[src/rtl/ext_r_fifo_ipa.sv]
// ext_r_fifo_ipa: AXI read-data (R) channel FIFO for the external unit.
//
// Buffers R beats between a slave-side producer and a master-side consumer. Depth is any integer
// >= 2. Reports the number of stored beats and the number of complete bursts (stored last beats).
// With STORE_FWD=1 beats are held back until a whole burst is present. When the FIFO is full,
// it forwards cut-through so that a burst longer than the FIFO cannot deadlock.
//
// Ports:
//   clk_i, rst_ni      clock (rising edge) and synchronous active-low reset
//   slave_*            upstream R channel (valid/ready handshake, payload in)
//   master_*           downstream R channel (valid/ready handshake, payload out)
//   level_o            beats currently stored
//   bursts_o           complete bursts (last beats) currently stored
module ext_r_fifo_ipa #(
  parameter int unsigned ID_WIDTH   = 4,
  parameter int unsigned DATA_WIDTH = 64,
  parameter int unsigned USER_WIDTH = 6,
  parameter int unsigned DEPTH      = 4,
  parameter bit          STORE_FWD  = 1'b0,
  parameter int unsigned CNT_WIDTH  = $clog2(DEPTH + 1)
) (
  input  logic                  clk_i,
  input  logic                  rst_ni,

  input  logic                  slave_valid_i,
  input  logic [DATA_WIDTH-1:0] slave_data_i,
  input  logic [1:0]            slave_resp_i,
  input  logic [USER_WIDTH-1:0] slave_user_i,
  input  logic [ID_WIDTH-1:0]   slave_id_i,
  input  logic                  slave_last_i,
  output logic                  slave_ready_o,

  output logic                  master_valid_o,
  output logic [DATA_WIDTH-1:0] master_data_o,
  output logic [1:0]            master_resp_o,
  output logic [USER_WIDTH-1:0] master_user_o,
  output logic [ID_WIDTH-1:0]   master_id_o,
  output logic                  master_last_o,
  input  logic                  master_ready_i,

  output logic [CNT_WIDTH-1:0]  level_o,
  output logic [CNT_WIDTH-1:0]  bursts_o
);

  localparam int unsigned PtrWidth   = $clog2(DEPTH);
  localparam int unsigned EntryWidth = ID_WIDTH + USER_WIDTH + DATA_WIDTH + 2 + 1;

  localparam logic [PtrWidth-1:0]  PtrMax  = PtrWidth'(DEPTH - 1);
  localparam logic [CNT_WIDTH-1:0] CntFull = CNT_WIDTH'(DEPTH);
  localparam logic [CNT_WIDTH-1:0] CntOne  = CNT_WIDTH'(1);

  // Storage: entry layout is {id, user, data, resp, last}. Contents are not reset.
  logic [EntryWidth-1:0] r_mem [DEPTH];

  logic [PtrWidth-1:0]  r_wr_ptr;
  logic [PtrWidth-1:0]  r_rd_ptr;
  logic [CNT_WIDTH-1:0] r_level;
  logic [CNT_WIDTH-1:0] r_bursts;

  logic [PtrWidth-1:0]  w_wr_ptr_nxt;
  logic [PtrWidth-1:0]  w_rd_ptr_nxt;
  logic [CNT_WIDTH-1:0] w_level_nxt;
  logic [CNT_WIDTH-1:0] w_bursts_nxt;

  logic                  w_full;
  logic                  w_empty;
  logic                  w_release;
  logic                  w_push;
  logic                  w_pop;
  logic                  w_push_last;
  logic                  w_pop_last;
  logic [EntryWidth-1:0] w_wr_entry;
  logic [EntryWidth-1:0] w_rd_entry;

  // ---------------------------------------------------------------------------------------------
  // Status and handshake
  // ---------------------------------------------------------------------------------------------
  assign w_full  = (r_level == CntFull);
  assign w_empty = (r_level == '0);

  // Store-and-forward waits for a stored last beat; when full it must forward anyway, otherwise a
  // burst longer than DEPTH could never complete.
  assign w_release = STORE_FWD ? ((r_bursts != '0) | w_full) : 1'b1;

  // Both handshake outputs depend on registered state only (no ready->ready or valid->valid path).
  assign slave_ready_o  = rst_ni & ~w_full;
  assign master_valid_o = rst_ni & ~w_empty & w_release;

  assign w_push      = slave_valid_i & slave_ready_o;
  assign w_pop       = master_valid_o & master_ready_i;
  assign w_push_last = w_push & slave_last_i;
  assign w_pop_last  = w_pop & master_last_o;

  assign level_o  = r_level;
  assign bursts_o = r_bursts;

  // ---------------------------------------------------------------------------------------------
  // Payload
  // ---------------------------------------------------------------------------------------------
  assign w_wr_entry = {slave_id_i, slave_user_i, slave_data_i, slave_resp_i, slave_last_i};
  assign w_rd_entry = r_mem[r_rd_ptr];

  assign {master_id_o, master_user_o, master_data_o, master_resp_o, master_last_o} = w_rd_entry;

  always_ff @(posedge clk_i) begin
    if (w_push) begin
      r_mem[r_wr_ptr] <= w_wr_entry;
    end
  end

  // ---------------------------------------------------------------------------------------------
  // Next-state logic
  // ---------------------------------------------------------------------------------------------
  // Explicit wrap so that non-power-of-two depths work.
  always_comb begin
    w_wr_ptr_nxt = r_wr_ptr;
    if (w_push) begin
      w_wr_ptr_nxt = (r_wr_ptr == PtrMax) ? '0 : r_wr_ptr + PtrWidth'(1);
    end
  end

  always_comb begin
    w_rd_ptr_nxt = r_rd_ptr;
    if (w_pop) begin
      w_rd_ptr_nxt = (r_rd_ptr == PtrMax) ? '0 : r_rd_ptr + PtrWidth'(1);
    end
  end

  always_comb begin
    w_level_nxt = r_level;
    unique case ({w_push, w_pop})
      2'b10:   w_level_nxt = r_level + CntOne;
      2'b01:   w_level_nxt = r_level - CntOne;
      default: w_level_nxt = r_level;
    endcase
  end

  always_comb begin
    w_bursts_nxt = r_bursts;
    unique case ({w_push_last, w_pop_last})
      2'b10:   w_bursts_nxt = r_bursts + CntOne;
      2'b01:   w_bursts_nxt = r_bursts - CntOne;
      default: w_bursts_nxt = r_bursts;
    endcase
  end

  // ---------------------------------------------------------------------------------------------
  // State registers (synchronous reset)
  // ---------------------------------------------------------------------------------------------
  always_ff @(posedge clk_i) begin
    if (!rst_ni) begin
      r_wr_ptr <= '0;
      r_rd_ptr <= '0;
      r_level  <= '0;
      r_bursts <= '0;
    end else begin
      r_wr_ptr <= w_wr_ptr_nxt;
      r_rd_ptr <= w_rd_ptr_nxt;
      r_level  <= w_level_nxt;
      r_bursts <= w_bursts_nxt;
    end
  end

  // ---------------------------------------------------------------------------------------------
  // Protocol checks (simulation only)
  // ---------------------------------------------------------------------------------------------
`ifndef SYNTHESIS
  // A presented beat that is not taken must stay presented and unchanged.
  a_valid_stable : assert property (@(posedge clk_i) disable iff (!rst_ni)
    (master_valid_o && !master_ready_i) |=> (master_valid_o && $stable(w_rd_entry)));

  a_level_bound : assert property (@(posedge clk_i) disable iff (!rst_ni)
    (r_level <= CntFull));

  a_bursts_bound : assert property (@(posedge clk_i) disable iff (!rst_ni)
    (r_bursts <= r_level));
`endif

endmodule

[config.mk]
export PLATFORM = ihp-sg13g2
export DESIGN_NAME = ext_r_fifo_ipa
export DESIGN_NICKNAME = d
export VERILOG_FILES = /design/src/rtl/ext_r_fifo_ipa.sv
export SDC_FILE = /design/constraint.sdc
export NUM_CORES = 1
export LEC_CHECK = 0
export ABC_CLOCK_PERIOD_IN_PS = 2550
export BUFFER_PORTS_ARGS = -buffer_cell sg13g2_buf_2
export CORE_MARGIN = 18
export CORE_UTILIZATION = 25
export DETAILED_ROUTE_END_ITERATION = 10
export SYNTH_ARGS = -nofsm -noshare
export SYNTH_HDL_FRONTEND = slang
export SYNTH_SLANG_ARGS = --single-unit
[constraint.sdc]
create_clock -name clk_i -period 2.55 [get_ports clk_i]
set_clock_uncertainty 0.2 [all_clocks]
set_input_delay 0.3825 -clock clk_i [delete_from_list [all_inputs] [get_ports clk_i]]
set_output_delay 0.3825 -clock clk_i [all_outputs]
set_load 0.005 [all_outputs]
==> flow_summary.toml, run 1 <==
[finish]
antenna_cells = 0
finalInstanceArea_sq_um = 31610
syn_to_final_growth_pct = 22.70
n_fill_cell = 6402
regArea_sq_um = 15680
finalNetCount = 1463
multiInputGateArea_sq_um = 9068
drive_above_1_share = 0.1826

[floorplanning]
core_sq_um = 101800
die_h_um = 357.0
nWellTaps = 0
initial_utilization = 0.2531
io_pins = 166
die_x_um = 357.0
row_count = 84
die_area_sq_um = 127500

[setup_path]
cp_max_fo = 8
path_common_cell = "buf_8"
crit_arrival_ns = 1.54
critPathMaxStageDelay_ns = 0.38
start_kind = "register"
r2r_setup_slack_ns = 0.67
crit_type = "register to output port"
r2r_cells = 7
reg2reg_to = "r_mem[2][69]$_DFFE_PP_"
cpMaxStageDelayCell = "dfrbpq_1"
worst_setup_path_end_kind = "output port"
crit_chain = "buf_8 -> buf_4 -> buf_8 -> mux4_1 -> buf_2"
required_ns = 1.97
r2r-start = "level_o[0]$_SDFFE_PN0P_"

[clock_network]
clk_path_buf_depth = 3
h-tree-depth = 3
numCtsBuffers = 49
cts_tree = "built"
cts_root_buffer = "buf_16"
postCtsSetupBuffers = 0
clk_pin_slew_ns = 0.02
holdBufCountCts = 0
cts.sinks = 320
insertion_delay_ns = 0.28
post_cts_resized = 0

[status]
status = "completed"

[sta]
tightest_slew_ns = 0.3963
holdWs_ns = 0.1142
drv_fanout = 0
period_minus_slack_ns = 2.119
rsz0062_at_grt = "false"
relSlewSlack = 0.8419
finalSetupViolCount = 0
min_period_over_period = 0.8310
max_freq_mhz = 471.9
hold_viol = 0
tns_ns = 0
final_max_slew_viol_count = 0

[detailed_routing]
antenna_left = 0
wl_per_cell_um = 33.92
drc = 0
via_per_inst = 5.609
drt_iter0_markers = 190
drtPass1Iterations = 4
vias = 7740
finalWirelength_mm = 46.81

[yosys]
synth_xor_area_frac = 0.003380
synth.top_cells.by_count = "dfrbpq_1 (320), mux2_1 (312), mux4_1 (77), buf_4 (16), buf_1 (15)"
yosysTopAreaCellShare = 0.6085
synthTopCellsByArea = "dfrbpq_1 (61%), mux2_1 (22%), mux4_1 (11%), buf_16 (1.4%), buf_4 (0.90%)"
synth_comb_area_leader = "multiplexers"
syn-cell-area_sq_um = 25760
synth_compound_area_frac = 0.003801
yosysTopAreaCell = "dfrbpq_1"
synthDistinctLibCells = 30
yosys.area_share.simple = 0.01120
yosys.cell_count.top_type = "dfrbpq_1"
synthCells = 821
synth_ff_type = "dfrbpq_1"
ys_seq_area_frac = 0.6085
synth_seq_cells = 320
synth.avg_cell_area_sq_um = 31.38
synthMuxAreaShare = 0.3336
yosysWarningCount = 1

[run]
max-cap-violations = 0

[placed_design]
io_buffers = 165
gp_congestion = 0.5195
place_hpwl_mm = 36.11
dpl_cell_area_sq_um = 29390

[pwr]
power_density_nw_per_um2 = 456.6
ir_drop_mv = 4.410
power.leakage_nw = 4603

[global_route]
grt_overflow = 0
grt_pass1_wl_mm = 69.83
antenna_found_initial = 0
grt_use_total = 0.04809
grt_max_degree = 9
grt_pass1_vias = 9029

[hold_path]
whs_path_depth = 1
min_path_type = "register to register"
hp-start = "r_mem[1][1]$_DFFE_PP_"
hold_end = "r_mem[1][1]$_DFFE_PP_"
-- where the power goes --
part | switching [mW] | internal, mW
Clock | 1.49 | 2.80
Combinational | 0.599 | 1.08
Sequential | 0.353 | 8.12
Total | 2.44 | 12.0
-- per-layer routing --
| layer | wire length (um) | part of all wire | GRT usage | vias to the layer above |
|---|---|---|---|---|
| Metal1 | - | - | - | 4213 |
| Metal2 | 20320 | 0.43 | 0.09188 | 3502 |
| Metal3 | 26410 | 0.56 | 0.09897 | 21 |
| Metal4 | 33 | 0.00070 | 0 | 4 |
| Metal5 | 48 | 0.0010 | 0 | - |
-- placed cells by master (no fill, tap or decap) --
cell type / synthesis / layout
mux4_1: 77 / 77
buf_16: 8 / 49
buf_8: 7 / 3
inv_2: 1 / 1
buf_1: 15 / 50
nand3b_1: 1 / 1
buf_2: 12 / 182
o21ai_1: 2 / 2
xnor2_1: 4 / 4
nand2_1: 2 / 2
or3_1: 1 / 1
tiehi: 1 / 320
inv_1: 5 / 5
a21oi_2: 1 / 1
a21oi_1: 6 / 6
nand3_1: 5 / 5
xor2_1: 2 / 2
nor2_2: 1 / 1
nor4_1: 1 / 1
buf_4: 16 / 14
nor2_1: 10 / 10
nand4_1: 1 / 1
mux2_1: 312 / 312
and2_1: 4 / 4
dfrbpq_1: 320 / 320
and4_1: 2 / 2
a22oi_1: 1 / 1
and3_1: 1 / 1
nor3_1: 1 / 1
nand2_2: 1 / 1
-- sequential cells by signal (all words and copies together), names as in the netlist, named ones only --
signal / count
r_mem: 308
bursts_o: 3
level_o: 3
r_rd_ptr: 2
r_wr_ptr: 2
-- per-stage QoR --
stage / instances / util / setup slack [ns] / total power, mW
4_1_cts: 1380 / 0.3105 / 0.3681 / 14.53
5_1_grt: 1380 / 0.3105 / 0.2693 / 14.92
3_5_place_dp: 1331 / 0.2887 / 0.4001 / 10.22
6_report: 1380 / 0.3105 / 0.4310 / 14.43
2_1_floorplan: 1140 / - / 1.018 / 9.516
3_3_place_gp: 1331 / 0.2887 / 0.4593 / 10.18
-- worst max path at each step --
stage          startpoint                      to  slack, ns  depth (start not counted)
2_1_floorplan    register       master_data_o[26]       1.02                          4
3_3_place_gp       rst_ni  r_mem[2][69]$_DFFE_PP_       0.46                          8
3_5_place_dp       rst_ni  r_mem[2][69]$_DFFE_PP_       0.40                          8
4_1_cts          register       master_data_o[32]       0.37                          5
5_1_grt          register       master_data_o[32]       0.27                          5
6_report         register       master_data_o[32]       0.43                          5
-- logic make-up (layout without fill, tap and decap cells) --
family | count (synthesis) | count (layout)
compound gates | 10 | 10
other cells | 1 | 320
xor+xnor | 6 | 6
simple gates | 31 | 31
buf+inv | 64 | 304
mux | 389 | 389
flops | 320 | 320
-- cell type report --
class	instances	area share
repair buffers	249	0.07238
clock buffers	49	0.07031
inverters	6	0.001091
tie cells	320	0.07347
multi-input cells	436	0.2869
flip-flops and latches	320	0.4959
-- critical path, delay by kind of cell (launching register included) --
kind,cells,cell delay (ns)
buffers and inverters,4,0.61
DFF,1,0.38
muxes,1,0.27
Power figures use the tool's default switching activity.
==> run 2, diff against run 1 <==
--- a/config.mk
+++ b/config.mk
@@ -5,7 +5,8 @@
 export SDC_FILE = /design/constraint.sdc
 export NUM_CORES = 1
 export LEC_CHECK = 0
-export ABC_CLOCK_PERIOD_IN_PS = 2550
+export ABC_AREA = 1
+export ABC_CLOCK_PERIOD_IN_PS = 1750
 export BUFFER_PORTS_ARGS = -buffer_cell sg13g2_buf_2
 export CORE_MARGIN = 18
 export CORE_UTILIZATION = 25
==> constraint.sdc (replaced) <==
create_clock -name clk_i -period 1.75 [get_ports clk_i]
set_clock_uncertainty 0.2 [all_clocks]
set_input_delay 0.2625 -clock clk_i [delete_from_list [all_inputs] [get_ports clk_i]]
set_output_delay 0.2625 -clock clk_i [all_outputs]
set_load 0.005 [all_outputs]
==> run 2 against run 1 <==
Against the previous run:
- combinational power grew 74%
- critical path type is now input port to register
- clock-buffer cell count stayed put
- sequential power increased by 49%
- synthesized area increased by 3.7%
- worst hold slack got worse by 0.069 ns
- via count increased by 55%
- die area increased by 3.3%
- setup slack lost 0.40 ns
- non-clock buffer count increased by 204
- routed wire length grew 19%
- utilization up 1.8 points
- critical endpoint is now r_mem[1][33]$_DFFE_PP_
==> flow_summary.toml, run 2 <==
[status]
status = "completed"

[clock_network]
insertion_delay_ns = 0.28
h-tree-depth = 3
cts.sinks = 320
clk_pin_slew_ns = 0.02
cts_tree = "built"
cts_root_buffer = "buf_16"
numCtsBuffers = 49
clk_path_buf_depth = 3

[hold_path]
min_path_type = "input port to register"

[finish]
multiInputGateArea_sq_um = 8996
largest_register_ffs = 308
fin_util = 0.3282
drive_above_1_share = 0.1574
finalInstanceArea_sq_um = 34830
regArea_sq_um = 15680
antenna_cells = 0
finalNetCount = 2389
top_register = "r_mem"
final_common_cell = "nand2_1"
n_fill_cell = 6930
mostFrequentLayoutCells = "nand2_1 (489), tiehi (320), dfrbpq_1 (318)"
syn_to_final_growth_pct = 30.35

[placed_design]
place_hpwl_mm = 42.62
gp_congestion = 0.5110
place_ws_ns = 0.04476
io_buffers = 165
dpl_cell_area_sq_um = 31170

[global_route]
grt_pass1_vias = 12620
grt_overflow = 0
antenna_found_initial = 0
grt_max_degree = 9
grt_pass1_wl_mm = 84.67
grt_use_total = 0.05496

[setup_path]
critPathMaxStageDelay_ns = 0.35
cpMaxStageDelayCell = "dlygate4sd3_1"
path_common_cell = "nand2_2"
required_ns = 1.68
start_kind = "input port"
crit_arrival_ns = 1.66
r2r_setup_slack_ns = 0.20
worst_setup_path_end_kind = "register"
crit_chain = "dlygate4sd3_1 -> buf_2 -> inv_8 -> a21oi_2 -> nand2_2 -> inv_4 -> nand2_2 -> inv_2 -> nand2_2 -> buf_8 -> buf_4 -> buf_2 -> o21ai_1"
crit_type = "input port to register"
cp_max_fo = 8

[sta]
fin_ws_ns = 0.02621
period_minus_slack_ns = 1.724
drv_fanout = 0
rsz0062_at_grt = "true"
holdWs_ns = 0.04568
relSlewSlack = 0.9203
hold_viol = 0
tightest_slew_ns = 0.2000
max_freq_mhz = 580.1
finalSetupViolCount = 0
min_period_over_period = 0.9850
final_max_slew_viol_count = 0

[yosys]
synth_seq_cells = 320
synthCells = 1605
yosysWarningCount = 1
yosys.cell_count.top_type = "nand2_1"
synth.avg_cell_area_sq_um = 16.65
ys_seq_area_frac = 0.5868
synthTopCellsByArea = "dfrbpq_1 (59%), nand2_1 (13%), o21ai_1 (10%), a21oi_1 (5.3%), a22oi_1 (3.1%)"
yosysTopAreaCell = "dfrbpq_1"
synth.top_cells.by_count = "nand2_1 (491), dfrbpq_1 (320), o21ai_1 (309), a21oi_1 (156), inv_1 (88)"
synth_ff_type = "dfrbpq_1"
synthDistinctLibCells = 26
syn-cell-area_sq_um = 26720
yosysTopAreaCellShare = 0.5868

[detailed_routing]
drt_iter0_markers = 419
drtPass1Iterations = 6
vias = 12010
antenna_left = 0
drc = 0
finalWirelength_mm = 55.79
via_per_inst = 5.209
wl_per_cell_um = 24.19

[floorplanning]
die_area_sq_um = 131700
nWellTaps = 0
die_h_um = 362.9
die_x_um = 362.9
core_sq_um = 106100
io_pins = 166
row_count = 86
initial_utilization = 0.2518

[pwr]
ir_drop_mv = 17.75
power.leakage_nw = 4653
power_density_nw_per_um2 = 627.0
power_mw = 21.84

[run]
max-cap-violations = 0
-- run 2: cell count changes after synthesis, moves of 4 or more --
cell and delta:
a21oi_1 +150, a22oi_1 +75, buf_1 +33, buf_2 +9
buf_4 +24, inv_1 +83, mux2_1 -312, mux4_1 -77
nand2_1 +489, nand3_1 +5, nor2b_1 +4, o21ai_1 +307
-- run 2: timing repair --
item                       in CTS  in global routing
gates cloned                    0                  0
gates resized for setup        44                 46
hold endpoints to repair      213                  0
setup buffers                   1                  4
pin swaps                       6                 20
setup endpoints to repair      71                127
hold buffers                   63                  0
-- run 2: power by group --
group / switching, mW / total [mW] / internal [mW]
Sequential: 0.563 / 12.6 / 12.1
Combinational: 1.55 / 2.92 / 1.37
Clock: 2.19 / 6.27 / 4.07
-- run 2: metrics by stage --
step           cells    TNS, ns
6_report        2306          0
5_1_grt         2306    -0.5902
4_1_cts         2302  -0.001684
3_5_place_dp    2190          0
3_3_place_gp    2189          0
2_1_floorplan   1924          0
-- run 2: cell families (layout without fill, tap and decap cells) --
kind of cell,Yosys count,after routing,synth area share
AO/OA/AOI/OAI,542,542,0.1893
flip-flops,320,320,0.5868
buffers and inverters,211,593,0.07661
AND/OR/NAND/NOR,529,529,0.1459
XOR/XNOR,2,2,0.001087
other,1,320,0.0002717
-- run 2: area by class of cell --
type	instances	share of cell area
tie cells	320	0.06668
multi-input cells	1073	0.2583
repair buffers	453	0.1461
inverters	91	0.01490
flip-flops and latches	320	0.4502
clock buffers	49	0.06382
-- run 2: metal layers --
layer	routed length, um	up-vias	track usage
Metal5	0	-	0
Metal2	28460	5236	0.1216
Metal3	26950	71	0.09986
Metal4	378	0	0
Metal1	-	6705	-
-- run 2: final timing paths --
check,from,end,cells past startpoint
max,rst_ni,r_mem[1][33]$_DFFE_PP_,13
min,slave_user_i[5],r_mem[1][72]$_DFFE_PP_,3
max reg2reg,level_o[1]$_SDFFE_PN0P_,r_mem[1][33]$_DFFE_PP_,11
min reg2reg,r_mem[2][20]$_DFFE_PP_,r_mem[2][20]$_DFFE_PP_,2
-- run 2: worst max-delay path: cells and delay by family --
family | cells | cell delay (ns)
buffers and inverters | 8 | 0.92
and+or+nand+nor | 3 | 0.26
AOI/OAI and AO/OA | 2 | 0.21
==> run 3, diff against run 2 <==
--- a/config.mk
+++ b/config.mk
@@ -8,9 +8,13 @@
 export ABC_AREA = 1
 export ABC_CLOCK_PERIOD_IN_PS = 1750
 export BUFFER_PORTS_ARGS = -buffer_cell sg13g2_buf_2
+export CELL_PAD_IN_SITES_DETAIL_PLACEMENT = 1
+export CELL_PAD_IN_SITES_GLOBAL_PLACEMENT = 1
 export CORE_MARGIN = 18
 export CORE_UTILIZATION = 25
 export DETAILED_ROUTE_END_ITERATION = 10
+export PLACE_DENSITY_LB_ADDON = 0.1
+export SLEW_MARGIN = 10
 export SYNTH_ARGS = -nofsm -noshare
 export SYNTH_HDL_FRONTEND = slang
 export SYNTH_SLANG_ARGS = --single-unit
==> run 3 against run 2 <==
Against the previous run:
- flip-flop and latch count did not move
- sequential power hardly changed
- die area is the same
- utilization is 0.29 points lower
- global-route usage increased by 0.62 points
- sequential share of layout area is 0.40 points higher
- final area is 0.87% lower
- total power increased by 0.57%
- clock-buffer cell count did not move
- first-iteration DRC count fell by 30%
- critical path depth down 7
- critical path type is now register to output port
==> flow_summary.toml, run 3 (synthesis gave the netlist of run 2 again) <==
[clock_network]
numCtsBuffers = 49
clk_pin_slew_ns = 0.02
h-tree-depth = 3
cts.sinks = 320
cts_tree = "built"
insertion_delay_ns = 0.28
clk_path_buf_depth = 3
cts_root_buffer = "buf_16"

[detailed_routing]
metal4_length_um = 163
wl_per_cell_um = 27.14
route.metal3.wl_mm = 28.18
drt_iter0_markers = 293
vias = 12110
drc = 0
drtPass1Iterations = 4
drt-metal2-wl_mm = 33.33
antenna_left = 0
via_per_inst = 5.329
finalWirelength_mm = 61.69
top_layer = "Metal5"

[run]
max-cap-violations = 0

[pwr]
ir_drop_mv = 12.77
power_mw = 21.96
power_density_nw_per_um2 = 636.1
power.leakage_nw = 4476

[setup_path]
r2r_cells = 12
r2r_setup_slack_ns = 0.20
crit_chain = "buf_8 -> buf_8 -> buf_4 -> a21oi_1 -> a22oi_1 -> buf_2"
required_ns = 1.29
path_common_cell = "buf_8"
cp_max_fo = 8
start_kind = "register"
reg2reg_to = "r_mem[3][59]$_DFFE_PP_"
critPathMaxStageDelay_ns = 0.24
crit_arrival_ns = 1.16
worst_setup_path_end_kind = "output port"
crit_type = "register to output port"
cpMaxStageDelayCell = "dfrbpq_2"
r2r-start = "level_o[0]$_SDFFE_PN0P_"
crit_family = "buffers and inverters"
cp_num_buf_inv = 4

[sta]
finalSetupViolCount = 0
rsz0062_at_grt = "true"
relSlewSlack = 0.9179
fin_ws_ns = 0.1227
tightest_slew_ns = 0.2059
period_minus_slack_ns = 1.627
max_freq_mhz = 614.5
hold_viol = 0
final_max_slew_viol_count = 0
min_period_over_period = 0.9299
drv_fanout = 0

[status]
status = "completed"

[hold_path]
whs_path_depth = 3
min_path_type = "input port to register"
hold_end = "r_mem[0][39]$_DFFE_PP_"
hp-start = "slave_data_i[36]"

[finish]
finalInstanceArea_sq_um = 34530
drive_above_1_share = 0.1553
top_register = "r_mem"
finalNetCount = 2356
antenna_cells = 0
final_common_cell = "nand2_1"
mostFrequentLayoutCells = "nand2_1 (490), tiehi (320), dfrbpq_1 (318)"
n_fill_cell = 7651
syn_to_final_growth_pct = 29.22
finalNonFillerCells = 2273
largest_register_ffs = 308

[floorplanning]
row_count = 86
initial_utilization = 0.2518
die_area_sq_um = 131700
die_h_um = 362.9
die_x_um = 362.9
io_pins = 166
core_sq_um = 106100
nWellTaps = 0

[placed_design]
place_hpwl_mm = 47.86
place_ws_ns = -0.01822
dp_cells = 2180
gp_congestion = 0.4935
dpl_cell_area_sq_um = 30920
io_buffers = 165

[global_route]
grt_pass1_vias = 13420
grt_use_total = 0.06111
grt_pass1_wl_mm = 93.87
antenna_found_initial = 0
grt_overflow = 0
grt_max_degree = 9
-- run 3: layout make-up --
cell class / instances / area [sq um] / share of cell area
Multi-Input combinational cell: 1073 / 9052 / 0.2622
Clock buffer: 49 / 2223 / 0.06438
Sequential cell: 320 / 15680 / 0.4541
Timing Repair Buffer: 420 / 4723 / 0.1368
Inverter: 91 / 526.2 / 0.01524
Tie cell: 320 / 2322 / 0.06727
-- run 3: worst reg2reg max path, delay by kind of cell, from the launching register on --
kind,cells,stage delay [ns]
AOI/OAI and AO/OA,2,0.14
and+or+nand+nor,5,0.38
DFF,1,0.21
buffers and inverters,5,0.49
-- run 3: metal layers --
metal | up-vias | GRT usage
Metal3 | 40 | 0.1038
Metal4 | 6 | 0
Metal2 | 5431 | 0.1444
Metal5 | - | 0
Metal1 | 6635 | -
-- run 3: worst max path at each step --
stage / start / endpoint / slack (ns) / depth (start not counted)
floorplan: rst_ni / r_mem[1][16]$_DFFE_PP_ / 0.37 / 12
global placement: rst_ni / r_mem[2][11]$_DFFE_PP_ / 0.09 / 10
detailed placement: rst_ni / r_mem[1][72]$_DFFE_PP_ / -0.02 / 12
CTS: register / master_data_o[6] / -0.008 / 7
global route: register / master_data_o[0] / -0.04 / 6
finish: register / master_data_o[5] / 0.12 / 6
-- run 3: stage by stage --
step           hold WS, ns    util  setup TNS, ns
4_1_cts         0.00003347  0.3208      -0.008932
2_1_floorplan      0.06701       -              0
3_3_place_gp       0.07711  0.2914              0
6_report           0.04787  0.3254              0
3_5_place_dp       0.08123  0.2914       -0.05968
5_1_grt           0.004374  0.3254        -0.1507
-- run 3: timing repair --
item,CTS,global route
gates resized for setup,58,76
setup endpoints to repair,74,76
endpoints found under the hold margin,140,0
setup buffers,1,1
pin swaps,8,23
hold buffers,42,0
-- run 3: report_power, final --
group          internal, mW  total [mW]  switching (mW)
logic                  1.40        2.99            1.59
clock network          4.08        6.34            2.26
registers              12.1        12.6           0.554
total                  17.6        22.0            4.40
